**src/rtl/wb_select_if.sv**
```systemverilog
// Handshake/data bundle between the write-back selector stage and its neighbours.
// The master side drives requests and out_ready; the slave side is the stage itself.
interface wb_select_if #(
  parameter int N_SRC      = 10,
  parameter int DATA_W     = 32,
  parameter int SEL_W      = 4,
  parameter int REG_ADDR_W = 5,
  parameter int COUNT_W    = 16
);
  logic                      in_valid;
  logic                      in_ready;
  logic [SEL_W-1:0]          sel;
  logic [1:0]                ext_mode;
  logic [N_SRC*DATA_W-1:0]   src_data;
  logic [REG_ADDR_W-1:0]     dest_in;
  logic                      flush;
  logic                      out_valid;
  logic                      out_ready;
  logic [DATA_W-1:0]         wb_data;
  logic [REG_ADDR_W-1:0]     wb_dest;
  logic                      wb_we;
  logic                      sel_err;
  logic                      clr_err;
  logic [COUNT_W-1:0]        wb_count;

  modport master (
    output in_valid, sel, ext_mode, src_data, dest_in, flush, out_ready, clr_err,
    input  in_ready, out_valid, wb_data, wb_dest, wb_we, sel_err, wb_count
  );

  modport slave (
    input  in_valid, sel, ext_mode, src_data, dest_in, flush, out_ready, clr_err,
    output in_ready, out_valid, wb_data, wb_dest, wb_we, sel_err, wb_count
  );
endinterface

```
**src/rtl/wb_select_stage.sv**
```systemverilog
// Registered write-back source selector: picks a source or constant, extends it,
// and holds the result in a one-entry valid/ready output register.
module wb_select_stage #(
  parameter int          N_SRC      = 10,
  parameter int          DATA_W     = 32,
  parameter int          SEL_W      = 4,
  parameter logic [31:0] CONST_VAL  = 32'd227,
  parameter int          REG_ADDR_W = 5,
  parameter int          COUNT_W    = 16
) (
  input  logic       clk,
  input  logic       reset,
  wb_select_if.slave bus
);

  logic [DATA_W-1:0]     src_arr [N_SRC];
  logic [DATA_W-1:0]     src_v;
  logic [DATA_W-1:0]     ext_v;
  logic [DATA_W-1:0]     wb_data_d;
  logic                  wb_we_d;
  logic                  sel_src;
  logic                  sel_const;
  logic                  sel_illegal;
  logic                  accept;
  logic                  drain;

  logic                  out_valid_q;
  logic [DATA_W-1:0]     wb_data_q;
  logic [REG_ADDR_W-1:0] wb_dest_q;
  logic                  wb_we_q;
  logic                  sel_err_q;
  logic [COUNT_W-1:0]    wb_count_q;

  generate
    for (genvar gi = 0; gi < N_SRC; gi++) begin : g_src
      assign src_arr[gi] = bus.src_data[gi*DATA_W +: DATA_W];
    end
  endgenerate

  assign sel_src     = (bus.sel < SEL_W'(N_SRC));
  assign sel_const   = (bus.sel == SEL_W'(N_SRC));
  assign sel_illegal = !sel_src && !sel_const;

  always_comb begin
    src_v = '0;
    for (int i = 0; i < N_SRC; i++) begin
      if (bus.sel == SEL_W'(i)) src_v = src_arr[i];
    end
  end

  always_comb begin
    ext_v = src_v;
    unique case (bus.ext_mode)
      2'b00: ext_v = src_v;
      2'b01: ext_v = {{(DATA_W-16){1'b0}}, src_v[15:0]};
      2'b10: ext_v = {{(DATA_W-16){src_v[15]}}, src_v[15:0]};
      2'b11: ext_v = {{(DATA_W-8){1'b0}}, src_v[7:0]};
      default: ext_v = src_v;
    endcase
  end

  // The constant bypasses extension; an illegal selector yields zero.
  assign wb_data_d = sel_src   ? ext_v :
                     sel_const ? DATA_W'(CONST_VAL) : '0;
  assign wb_we_d   = (sel_src || sel_const) && (bus.dest_in != '0);

  assign bus.in_ready = !out_valid_q || bus.out_ready;
  assign accept       = bus.in_valid && bus.in_ready && !bus.flush;
  assign drain        = out_valid_q && bus.out_ready;

  always_ff @(posedge clk or negedge reset) begin
    if (!reset) begin
      out_valid_q <= 1'b0;
      wb_data_q   <= '0;
      wb_dest_q   <= '0;
      wb_we_q     <= 1'b0;
      sel_err_q   <= 1'b0;
      wb_count_q  <= '0;
    end else begin
      if (bus.flush) begin
        out_valid_q <= 1'b0;
        wb_we_q     <= 1'b0;
      end else if (accept) begin
        out_valid_q <= 1'b1;
        wb_data_q   <= wb_data_d;
        wb_dest_q   <= bus.dest_in;
        wb_we_q     <= wb_we_d;
      end else if (drain) begin
        out_valid_q <= 1'b0;
        wb_we_q     <= 1'b0;
      end

      // Setting wins over a simultaneous clear.
      if (accept && sel_illegal) begin
        sel_err_q <= 1'b1;
      end else if (bus.clr_err) begin
        sel_err_q <= 1'b0;
      end

      if (drain && wb_we_q && !bus.flush) begin
        wb_count_q <= wb_count_q + COUNT_W'(1);
      end
    end
  end

  assign bus.out_valid = out_valid_q;
  assign bus.wb_data   = wb_data_q;
  assign bus.wb_dest   = wb_dest_q;
  assign bus.wb_we     = wb_we_q;
  assign bus.sel_err   = sel_err_q;
  assign bus.wb_count  = wb_count_q;

endmodule

```
**src/flat_wrapper.sv**
```systemverilog
// flat-port wrapper written by rule: the top's interface ports become plain ports
module wb_select_stage_flat 
#(
  parameter int          N_SRC      = 10,
  parameter int          DATA_W     = 32,
  parameter int          SEL_W      = 4,
  parameter logic [31:0] CONST_VAL  = 32'd227,
  parameter int          REG_ADDR_W = 5,
  parameter int          COUNT_W    = 16
)
  (clk, reset, bus_in_valid, bus_sel, bus_ext_mode, bus_src_data, bus_dest_in, bus_flush, bus_out_ready, bus_clr_err, bus_in_ready, bus_out_valid, bus_wb_data, bus_wb_dest, bus_wb_we, bus_sel_err, bus_wb_count);
  wb_select_if #(.N_SRC(N_SRC), .DATA_W(DATA_W), .SEL_W(SEL_W), .REG_ADDR_W(REG_ADDR_W), .COUNT_W(COUNT_W)) bus_i ();
  input  logic clk;
  input  logic reset;
  input wire logic [$bits(bus_i.in_valid)-1:0] bus_in_valid;
  input wire logic [$bits(bus_i.sel)-1:0] bus_sel;
  input wire logic [$bits(bus_i.ext_mode)-1:0] bus_ext_mode;
  input wire logic [$bits(bus_i.src_data)-1:0] bus_src_data;
  input wire logic [$bits(bus_i.dest_in)-1:0] bus_dest_in;
  input wire logic [$bits(bus_i.flush)-1:0] bus_flush;
  input wire logic [$bits(bus_i.out_ready)-1:0] bus_out_ready;
  input wire logic [$bits(bus_i.clr_err)-1:0] bus_clr_err;
  output wire logic [$bits(bus_i.in_ready)-1:0] bus_in_ready;
  output wire logic [$bits(bus_i.out_valid)-1:0] bus_out_valid;
  output wire logic [$bits(bus_i.wb_data)-1:0] bus_wb_data;
  output wire logic [$bits(bus_i.wb_dest)-1:0] bus_wb_dest;
  output wire logic [$bits(bus_i.wb_we)-1:0] bus_wb_we;
  output wire logic [$bits(bus_i.sel_err)-1:0] bus_sel_err;
  output wire logic [$bits(bus_i.wb_count)-1:0] bus_wb_count;
  assign bus_i.in_valid = bus_in_valid;
  assign bus_i.sel = bus_sel;
  assign bus_i.ext_mode = bus_ext_mode;
  assign bus_i.src_data = bus_src_data;
  assign bus_i.dest_in = bus_dest_in;
  assign bus_i.flush = bus_flush;
  assign bus_i.out_ready = bus_out_ready;
  assign bus_i.clr_err = bus_clr_err;
  assign bus_in_ready = bus_i.in_ready;
  assign bus_out_valid = bus_i.out_valid;
  assign bus_wb_data = bus_i.wb_data;
  assign bus_wb_dest = bus_i.wb_dest;
  assign bus_wb_we = bus_i.wb_we;
  assign bus_sel_err = bus_i.sel_err;
  assign bus_wb_count = bus_i.wb_count;
  wb_select_stage #(.N_SRC(N_SRC), .DATA_W(DATA_W), .SEL_W(SEL_W), .CONST_VAL(CONST_VAL), .REG_ADDR_W(REG_ADDR_W), .COUNT_W(COUNT_W)) u_core (.clk(clk), .reset(reset), .bus(bus_i));
endmodule
```
**config.mk**
```make
export PLATFORM = asap7
export DESIGN_NAME = wb_select_stage_flat
export DESIGN_NICKNAME = d
export VERILOG_FILES = /design/src/rtl/wb_select_if.sv /design/src/rtl/wb_select_stage.sv /design/src/flat_wrapper.sv
export SDC_FILE = /design/constraint.sdc
export NUM_CORES = 1
export LEC_CHECK = 0
export BUFFER_PORTS_ARGS = -buffer_cell BUFx2_ASAP7_75t_R
export CAP_MARGIN = 20
export CORE_MARGIN = 0.75
export CORE_UTILIZATION = 36
export CORNER = BC
export CTS_CLUSTER_SIZE = 12
export DETAILED_ROUTE_END_ITERATION = 12
export GPL_TIMING_DRIVEN = 0
export PLACE_DENSITY = 0.75
export SETUP_SLACK_MARGIN = 50.0
export SLEW_MARGIN = 30
export SYNTH_ARGS = -nofsm -noshare
export SYNTH_HDL_FRONTEND = slang
export SYNTH_SLANG_ARGS = --single-unit
```
**constraint.sdc**
```tcl
# times in ps, capacitances in fF
create_clock -name clk -period 326 [get_ports clk]
set_clock_uncertainty 10 [all_clocks]
set_input_delay 32.6 -clock clk [delete_from_list [all_inputs] [get_ports clk]]
set_output_delay 32.6 -clock clk [all_outputs]
set_load 5 [all_outputs]
```
### Word-level counts from Yosys, hierarchy flattened

Cells that the tools add are included.

* flip-flop bits (word level): 56
* word-level logic and storage cells: 62
* input bits: 337
* output and inout port bits: 57

* bitwise operators: 1
* magnitude comparators: 1
* add/subtract/negate cells: 1
* reduce and logical (&&, ||, !) cells: 20
* multiplexer cells: 20
* eq/ne operators: 13

Operators with widths (number)
* $mux 32: 11
* $pmux 32 s4: 1
* $add 16x1->16 const B: 1
* $eq 4x3->1 const B: 4
* $eq 4x4->1 const B: 3
* $eq 4x2->1 const B: 2
* $logic_and 1x1->1: 8
* $mux 8: 1
* $mux 1: 7
* $reduce_bool 5->1: 1
* $eq 2x2->1 const B: 2
* $eq 4x1->1 const B: 1
* $logic_not 1->1: 4
* $logic_not 4->1: 1
* $lt 4x4->1 const B: 1
* $reduce_bool 3->1: 1
* $eq 2x1->1 const B: 1
* $logic_not 2->1: 1
* $logic_or 1x1->1: 2
* $reduce_and 2->1: 1
* $reduce_bool 2->1: 1
* $not 1->1: 1

### Depth between registers and ports, before layout

Gate-level depths: netlist of run 1.

* word-level depth: 13
* mapped depth: 9

### Worst setup path before layout of run 1

No wires, ideal clock.

* path type: register to register
* start: register u_core.wb_we_q, in the netlist u_core.bus.wb_we
* end: register u_core.wb_count_q[15], in the netlist u_core.bus.wb_count[15]
* stages on the path, launching flop included: 8
* clock period less this slack: 240.5 ps
* data arrival time: 215.1 ps
* library setup time: 15.3 ps
* setup slack: 85.5 ps
* cells stage by stage: DFFASRHQNx1 > OR2x2 > OR5x1 > OR5x1 > BUFx3 > OR4x1 > NOR2x1 > XNOR2x1

* longest elaborated chain between the ends: 2

RTL lines
* from (decl): RTL line wb_select_stage.sv:30 `logic wb_we_q;`
* from (signal assigned): RTL line wb_select_stage.sv:87 `wb_we_q <= wb_we_d;`
* $logic_and 1x1->1 (2 in series): RTL line wb_select_stage.sv:100 `if (drain && wb_we_q && !bus.flush) begin`
* to (signal assigned): RTL line wb_select_stage.sv:101 `wb_count_q <= wb_count_q + COUNT_W'(1);`
* to (decl): RTL line wb_select_stage.sv:32 `logic [COUNT_W-1:0] wb_count_q;`

Every way passes these cells.
A chain may end at the register's enable or synchronous reset.

### Worst setup path in the final report of run 1

Same ends and word-level chain as after synthesis.

==> metrics.cfg, run 1 <==
[worst_setup_path]
max_stage_delay_ps = 46
crit_chain = OR2x2 > OR5x1 > OR5x1 > BUFx3 > OR4x1 > NOR2x1 > XNOR2x1
start_kind = flop
required_ps = 350
crit_path_end_kind = flop
cpMostUsedCell = OR5x1
crit_buf_inv = 1
slowest_stage = DFFASRHQNx1
criticalPathCategory = reg2reg
cp_max_fo = 8
critPathTopFamily = simple AND/OR/NAND/NOR gates
critPathArrivalTime_ps = 276

[logic_synthesis]
synth_most_common_cell = AO32x1
synth_top_area_cell = DFFASRHQNx1
async_flop_share = 1.00
synth.top_cells.by_count = AO32x1 (86), INVx1 (63), AO21x1 (60)
synth.distinct_cells = 30
synth_warnings = 1
syn_inst = 582
ys_ff_latch = 56
syn-mean-instance-area_um2 = 0.126
syn-cell-area_um2 = 73.2
yosysTopAreaCellShare = 0.290
ys_seq_area_frac = 0.290
synth_ff_type = DFFASRHQNx1
synth_area_leaders = DFFASRHQNx1 (29%), AO32x1 (14%), AO21x1 (7.2%), AO222x2 (6.2%), BUFx2 (5.7%)

[cts]
cts.sinks = 56
clk_path_buf_depth = 2
cts_tree = built
root_buffer = BUFx4
post_cts_resized = 0
cts-buffers-inserted = 5
clk_latency_ps = 47
clk_pin_slew_ps = 24
cts_max_level = 2
cts_setup_buffers = 0

[cells_and_area]
nets = 1391
design_area_um2 = 110
area_growth_pct = 49.8
final_core_util = 0.550
diodes = 0
drive_gt1_frac = 0.575

[global_route]
grt_pass1_vias = 8828
groute.usage.overall = 0.159
grt_overflow = 0
grt_start_max_net_pins = 57
grt_pass1_wl_um = 4770

[floorplanning]
die_h_um = 15.8
die_w_um = 15.8
start_util = 0.367
rows = 52
io_pins = 394
dieArea_um2 = 248
coreArea_um2 = 199

[sta]
drv_slew = 0
setup_viol = 0
relSlewSlack = 0.325
hold_violations = 0
finalSetupTns_ps = 0
finalWorstPathRequiredPeriod_ps = 253
fmax_mhz = 3950
fin_crit_sh = 0.776
layout_setup_ws_ps = 73.1
worst_slew_pin_slew_ps = 216
rsz0062_at_grt = no

[power]
seq_power_share = 0.319
p_int_uw = 561
power.total_uw = 924
power.leakage_nw = 63.1
p_sw_frac = 0.393
peakVddDrop_mv = 2.24
p_per_area_mw_per_mm2 = 8430
p_clk_frac = 0.169
p_switching_uw = 363
comb_power_share = 0.512

[placement]
place_area_um2 = 107
gp_congestion = 0.668
portBuffers = 390
place_hpwl_um = 2730
place_ws_ps = 71.7

[routing]
wl_per_cell_um = 2.90
postRouteAntennaNets = 0
first_pass_iters = 4
drc = 0
drt-total-wl_um = 3360
first_iter_violations = 275
vias = 9158
via_per_inst = 7.90

[worst_hold_path]
hold_path_class = in2async

[outcome]
status = completed

[run]
cap_violations = 0

## timing repair
action | 4_1_cts | 5_1_grt
setup endpoints to repair | 0 | 0
hold endpoints to repair | 9 | 0
hold buffers | 20 | 0
## layer usage
metal  routed length, um  share of wire  GRT usage  vias to the layer above
M4                   566           0.17     0.0792                      298
M5                   286          0.085     0.0766                        4
M1                     -              -          -                     3186
M7                     0              0          0                        -
M6                     1        0.00030          0                        0
M3                  1480           0.44      0.304                     1070
M2                  1030           0.31      0.325                     4600
## metrics by stage
stage,hold slack (ps),cells
after floorplan,5.70,637
after global placement,28.2,1131
after detailed placement,28.4,1131
after CTS,2.15,1159
after global routing,1.64,1159
final,2.09,1159
## cell usage in the layout, fill, tap and decap left out
master,count
OAI21x1,7
BUFx4,5
INVx4,1
XNOR2x1,1
NOR2x1,5
OR5x1,2
BUFx12,1
AOI21x1,18
OR3x1,16
XNOR2x2,11
OAI22x1,2
INVx1,63
AO222x2,26
BUFx2,467
TIEHIx1,56
AO21x1,60
OA22x2,8
AO32x1,86
OA21x2,24
OR4x1,26
DFFASRHQNx1,56
OA211x2,26
AO221x1,14
OR2x2,13
BUFx3,4
AND2x2,18
AND3x1,8
CKINVDCx5p33,1
NAND2x1,20
AO22x1,3
AND4x1,3
AOI22x1,1
INVx2,2
NOR3x1,1
## cell families (layout without fill, tap and decap cells)
kind of cell | after synthesis | after routing | share of synthesized area
buffers and inverters | 126 | 544 | 0.101
AOI/OAI and AO/OA | 275 | 275 | 0.441
xor gates and xnor gates | 12 | 12 | 0.0265
and+or+nand+nor | 112 | 112 | 0.141
DFF | 56 | 56 | 0.290
other | 1 | 56 | 0.000597
## registers in the layout (all words and copies together), names as in the netlist
name / cells
u_core.bus.wb_dest: 5
u_core.bus.wb_we: 1
u_core.bus.sel_err: 1
u_core.bus.wb_count: 16
u_core.bus.wb_data: 32
u_core.bus.out_valid: 1
## worst paths after layout
| check | startpoint | to | slack, ps | cells past startpoint |
|---|---|---|---|---|
| min in group clk | bus_src_data[302] | u_core.bus.wb_data[14]$_DFFE_PN0P_ | 3 | 3 |
| max in group asynchronous | reset | u_core.bus.wb_data[14]$_DFFE_PN0P_ | 252 | 1 |
| min | reset | u_core.bus.wb_data[27]$_DFFE_PN0P_ | 2 | 1 |
| max | u_core.bus.wb_we$_DFFE_PN0P_ | u_core.bus.wb_count[15]$_DFFE_PN0P_ | 73 | 7 |
| min reg2reg | u_core.bus.wb_data[8]$_DFFE_PN0P_ | u_core.bus.wb_data[8]$_DFFE_PN0P_ | 29 | 1 |
| max reg2reg | u_core.bus.wb_we$_DFFE_PN0P_ | u_core.bus.wb_count[15]$_DFFE_PN0P_ | 73 | 7 |
## power by group through the flow
stage / registers [mW] / clock network (mW) / logic [mW]
2_1_floorplan: 0.296 / 0 / 0.289
3_3_place_gp: 0.300 / 0 / 0.462
3_5_place_dp: 0.301 / 0 / 0.465
4_1_cts: 0.294 / 0.158 / 0.471
5_1_grt: 0.297 / 0.164 / 0.489
6_report: 0.294 / 0.156 / 0.474
## cell type report
class / count / area, um^2
clock buffers: 6 / 0.744
fillers: 1168 / 89.7
tie cells: 56 / 2.45
plain buffers: 61 / 4.51
repair buffers: 410 / 29.9
clock inverters: 2 / 0.408
inverters: 65 / 2.87
well taps: 104 / 3.03
multi-input cells: 399 / 44.6
flip-flops and latches: 56 / 21.2
No activity file was read; power rests on OpenSTA's default activity.
==> run 2: changes to the inputs <==
--- a/config.mk
+++ b/config.mk
@@ -5,6 +5,7 @@
 export SDC_FILE = /design/constraint.sdc
 export NUM_CORES = 1
 export LEC_CHECK = 0
+export ABC_AREA = 1
 export BUFFER_PORTS_ARGS = -buffer_cell BUFx2_ASAP7_75t_R
 export CAP_MARGIN = 20
 export CORE_MARGIN = 0.75
==> constraint.sdc (replaced) <==
# times in ps, capacitances in fF
create_clock -name clk -period 220 [get_ports clk]
set_clock_uncertainty 10 [all_clocks]
set_input_delay 22 -clock clk [delete_from_list [all_inputs] [get_ports clk]]
set_output_delay 22 -clock clk [all_outputs]
set_load 5 [all_outputs]
==> run 2 against run 1 <==
Against the previous run:
- the run now ends with hold timing unresolved
- register-to-register slack worse by 47 ps
- fmax up 30%
- synthesized area up 19%
- sequential share of layout area down 4.5 points
- critical path depth up 1
- design area up 30%
- utilization up 4.7 points
- synthesized cell count up 28%
- sequential power up 41%
- flip-flop and latch count unchanged
- count of clock-buffer cells in the layout up 1
- global-route usage down 2.0 points
- critical endpoint is now u_core.bus.wb_count[12]$_DFFE_PN0P_
- largest cell class unchanged
- largest power group unchanged
- highest routed layer is now M5
==> metrics.cfg, run 2 <==
[sta]
hold_violations = 3  ; was 0
fmax_mhz = 5160  ; was 3950 MHz
rsz0062_at_grt = yes  ; was no
setup_viol = 0  ; unchanged
layout_setup_ws_ps = 26.0  ; was 73.1 ps
finalSetupTns_ps = 0  ; unchanged
finalWorstPathRequiredPeriod_ps = 194  ; was 253 ps
whs_ps = -0.756  ; was 2.09 ps
worst_slew_pin_slew_ps = 202  ; was 216 ps
fin_crit_sh = 0.882  ; was 0.776
relSlewSlack = 0.369  ; was 0.325
drv_slew = 0  ; unchanged

[cells_and_area]
multi_input_area_um2 = 58.1  ; was 44.6 um^2
diodes = 0  ; unchanged
drive_gt1_frac = 0.522  ; was 0.575
nets = 1741  ; was 1391
n_fill_cell = 1230  ; was 1168
final_common_cell = BUFx2  ; unchanged
largest_reg_flops = 32  ; unchanged
layout_common_cells = BUFx2 (572), INVx1 (144), AND3x1 (68)  ; was BUFx2 (467), AO32x1 (86), INVx1 (63)
area_growth_pct = 63.9  ; was 49.8%
seq_area_um2 = 21.2  ; unchanged

[floorplanning]
die_h_um = 17.1  ; was 15.8 um
rows = 57  ; was 52
die_w_um = 17.1  ; was 15.8 um
io_pins = 394  ; unchanged
start_util = 0.364  ; was 0.367
dieArea_um2 = 291  ; was 248 um^2
coreArea_um2 = 239  ; was 199 um^2

[worst_setup_path]
cpMostUsedCell = NAND2x1  ; was OR5x1
crit_path_end_kind = flop  ; unchanged
crit_buf_inv = 0  ; was 1
crit_chain = NOR2x1 > NAND2x1 > NOR2x1 > NAND3x1 > NOR3x1 > NAND2x1 > NAND2x1 > OAI21x1  ; was OR2x2 > OR5x1 > OR5x1 > BUFx3 > OR4x1 > NOR2x1 > XNOR2x1
cp_max_fo = 4  ; was 8
critPathTopFamily = simple AND/OR/NAND/NOR gates  ; unchanged
critPathArrivalTime_ps = 218  ; was 276 ps
start_kind = flop  ; unchanged
required_ps = 244  ; was 350 ps
slowest_stage = DFFASRHQNx1  ; unchanged
criticalPathCategory = reg2reg  ; unchanged
max_stage_delay_ps = 48  ; was 46 ps

[logic_synthesis]
syn-cell-area_um2 = 87.2  ; was 73.2 um^2
synth_top_area_cell = DFFASRHQNx1  ; unchanged
syn_inst = 747  ; was 582
synth_ff_type = DFFASRHQNx1  ; unchanged
async_flop_share = 1.00  ; unchanged
synth.distinct_cells = 32  ; was 30
syn-mean-instance-area_um2 = 0.117  ; was 0.126 um^2
synth.top_cells.by_count = INVx1 (152), AND3x1 (69), NOR2x1 (67)  ; was AO32x1 (86), INVx1 (63), AO21x1 (60)
synth_area_leaders = DFFASRHQNx1 (24%), OAI21x1 (8.0%), INVx1 (7.6%), AOI21x1 (7.5%), AND3x1 (6.9%)  ; was DFFASRHQNx1 (29%), AO32x1 (14%), AO21x1 (7.2%), AO222x2 (6.2%), BUFx2 (5.7%)
synth_most_common_cell = INVx1  ; was AO32x1
ys_ff_latch = 56  ; unchanged
synth_warnings = 1  ; unchanged
yosysTopAreaCellShare = 0.244  ; was 0.290
ys_seq_area_frac = 0.244  ; was 0.290

[power]
p_per_area_mw_per_mm2 = 10900  ; was 8430 mW/mm^2
peakVddDrop_mv = 5.81  ; was 2.24 mV
power.leakage_nw = 84.5  ; was 63.1 nW

[routing]
first_iter_violations = 171  ; was 275
drt-total-wl_um = 3500  ; was 3360 um
wl_per_cell_um = 2.30  ; was 2.90 um
postRouteAntennaNets = 0  ; unchanged
drc = 0  ; unchanged
vias = 10100  ; was 9158
first_pass_iters = 4  ; unchanged
via_per_inst = 6.66  ; was 7.90

[outcome]
violations = hold timing
status = complete, but fails checks  ; was completed

[global_route]
grt_util_m3 = 0.273  ; was 0.304
grt_pass1_vias = 9715  ; was 8828
grt_start_max_net_pins = 57  ; unchanged
groute.usage.overall = 0.139  ; was 0.159
grt_overflow = 0  ; unchanged
grt_pass1_wl_um = 4970  ; was 4770 um
m2_usage = 0.297  ; was 0.325
grt_use_m4 = 0.0513  ; was 0.0792
grt-busiest-layer = M2  ; unchanged

[cts]
cts_tree = built  ; unchanged
clk_path_buf_depth = 2  ; unchanged
cts_max_level = 2  ; unchanged
clk_latency_ps = 45  ; was 47 ps
clk_pin_slew_ps = 23  ; was 24 ps
root_buffer = BUFx4  ; unchanged
cts-buffers-inserted = 5  ; unchanged
cts.sinks = 56  ; unchanged

[placement]
place_hpwl_um = 2680  ; was 2730 um
place_ws_ps = -17.8  ; was 71.7 ps
gp_congestion = 0.639  ; was 0.668
portBuffers = 393  ; was 390

[worst_hold_path]
hold_path_class = in2async  ; unchanged

[run]
cap_violations = 0  ; unchanged

-- run 2: cell count changes after synthesis, moves of 22 or more --
cell,previous run,this run
INVx1,63,152
AO222x2,26,0
AO32x1,86,1
OAI22x1,2,36
AO21x1,60,16
OAI21x1,7,60
NAND2x1,20,53
AND3x1,8,69
OA211x2,26,4
NOR2x1,5,67
AOI21x1,18,56
-- run 2: stage by stage --
step / util / area (um^2) / power [mW] / std cells
6_report: 0.597 / 143 / 1.56 / 1519
5_1_grt: 0.597 / 143 / 1.60 / 1519
4_1_cts: 0.585 / 140 / 1.51 / 1495
3_5_place_dp: 0.518 / 124 / 1.19 / 1309
3_3_place_gp: 0.518 / 124 / 1.18 / 1309
2_1_floorplan: - / 92.0 / 0.915 / 802
-- run 2: timing repair --
| action | in CTS | in global routing |
|---|---|---|
| pin swaps | 17 | 10 |
| cloned | 4 | 1 |
| setup endpoints to repair | 61 | 64 |
| setup buffers | 26 | 19 |
| hold buffers | 148 | 4 |
| hold endpoints to repair | 37 | 4 |
| gates resized for setup | 29 | 25 |
-- run 2: path summary, 6_finish.rpt --
kind,start,end,slack [ps],cells past startpoint
setup / recovery,u_core.bus.wb_count[3]$_DFFE_PN0P_,u_core.bus.wb_count[12]$_DFFE_PN0P_,26,8
hold / removal,reset,u_core.bus.wb_count[15]$_DFFE_PN0P_,-0.8,1
setup reg to reg,u_core.bus.wb_count[3]$_DFFE_PN0P_,u_core.bus.wb_count[12]$_DFFE_PN0P_,26,8
hold reg to reg,u_core.bus.sel_err$_DFFE_PN0P_,u_core.bus.sel_err$_DFFE_PN0P_,32,1
max in group asynchronous,reset,u_core.bus.wb_data[22]$_DFFE_PN0P_,156,1
min in group clk,bus_src_data[180],u_core.bus.wb_data[20]$_DFFE_PN0P_,-0.4,5
-- run 2: layer usage --
| layer | wire (um) | vias to the layer above | share of wire |
|---|---|---|---|
| M7 | 0 | - | 0 |
| M6 | 0 | 0 | 0 |
| M5 | 269 | 0 | 0.077 |
| M4 | 452 | 245 | 0.13 |
| M3 | 1630 | 927 | 0.47 |
| M2 | 1150 | 5132 | 0.33 |
| M1 | - | 3806 | - |
-- run 2: worst reg2reg max path: stages (launching register included) --
cell	delay, ps
DFFASRHQNx1	48
NOR2x1	21
NAND2x1	18
NOR2x1	12
NAND3x1	14
NOR3x1	23
NAND2x1	15
NAND2x1	10
OAI21x1	11
-- run 2: cells by family (layout without fill, tap and decap cells) --
kind of cell           count (synthesis)  count (layout)  share of synthesized area
other                                  1              56                   0.000502
XOR/XNOR                              10              10                     0.0184
AND/OR/NAND/NOR                      222             222                      0.235
flip-flops                            56              56                      0.244
AO/OA/AOI/OAI                        260             260                      0.387
buffers and inverters                198             801                      0.116
-- run 2: final cells by class --
class | count | share of cell area
repair buffers | 595 | 0.319
plain buffers | 44 | 0.0307
multi-input cells | 492 | 0.407
well taps | 114 | 0.0233
tie cells | 56 | 0.0171
inverters | 154 | 0.0487
clock buffers | 7 | 0.00572
clock inverters | 1 | 0.000510
flip-flops and latches | 56 | 0.149
-- run 2: where the power goes --
group | switching [mW] | internal [mW] | total [mW]
combinational | 0.494 | 0.429 | 0.923
sequential | 0.0308 | 0.386 | 0.416
clock | 0.125 | 0.0942 | 0.219
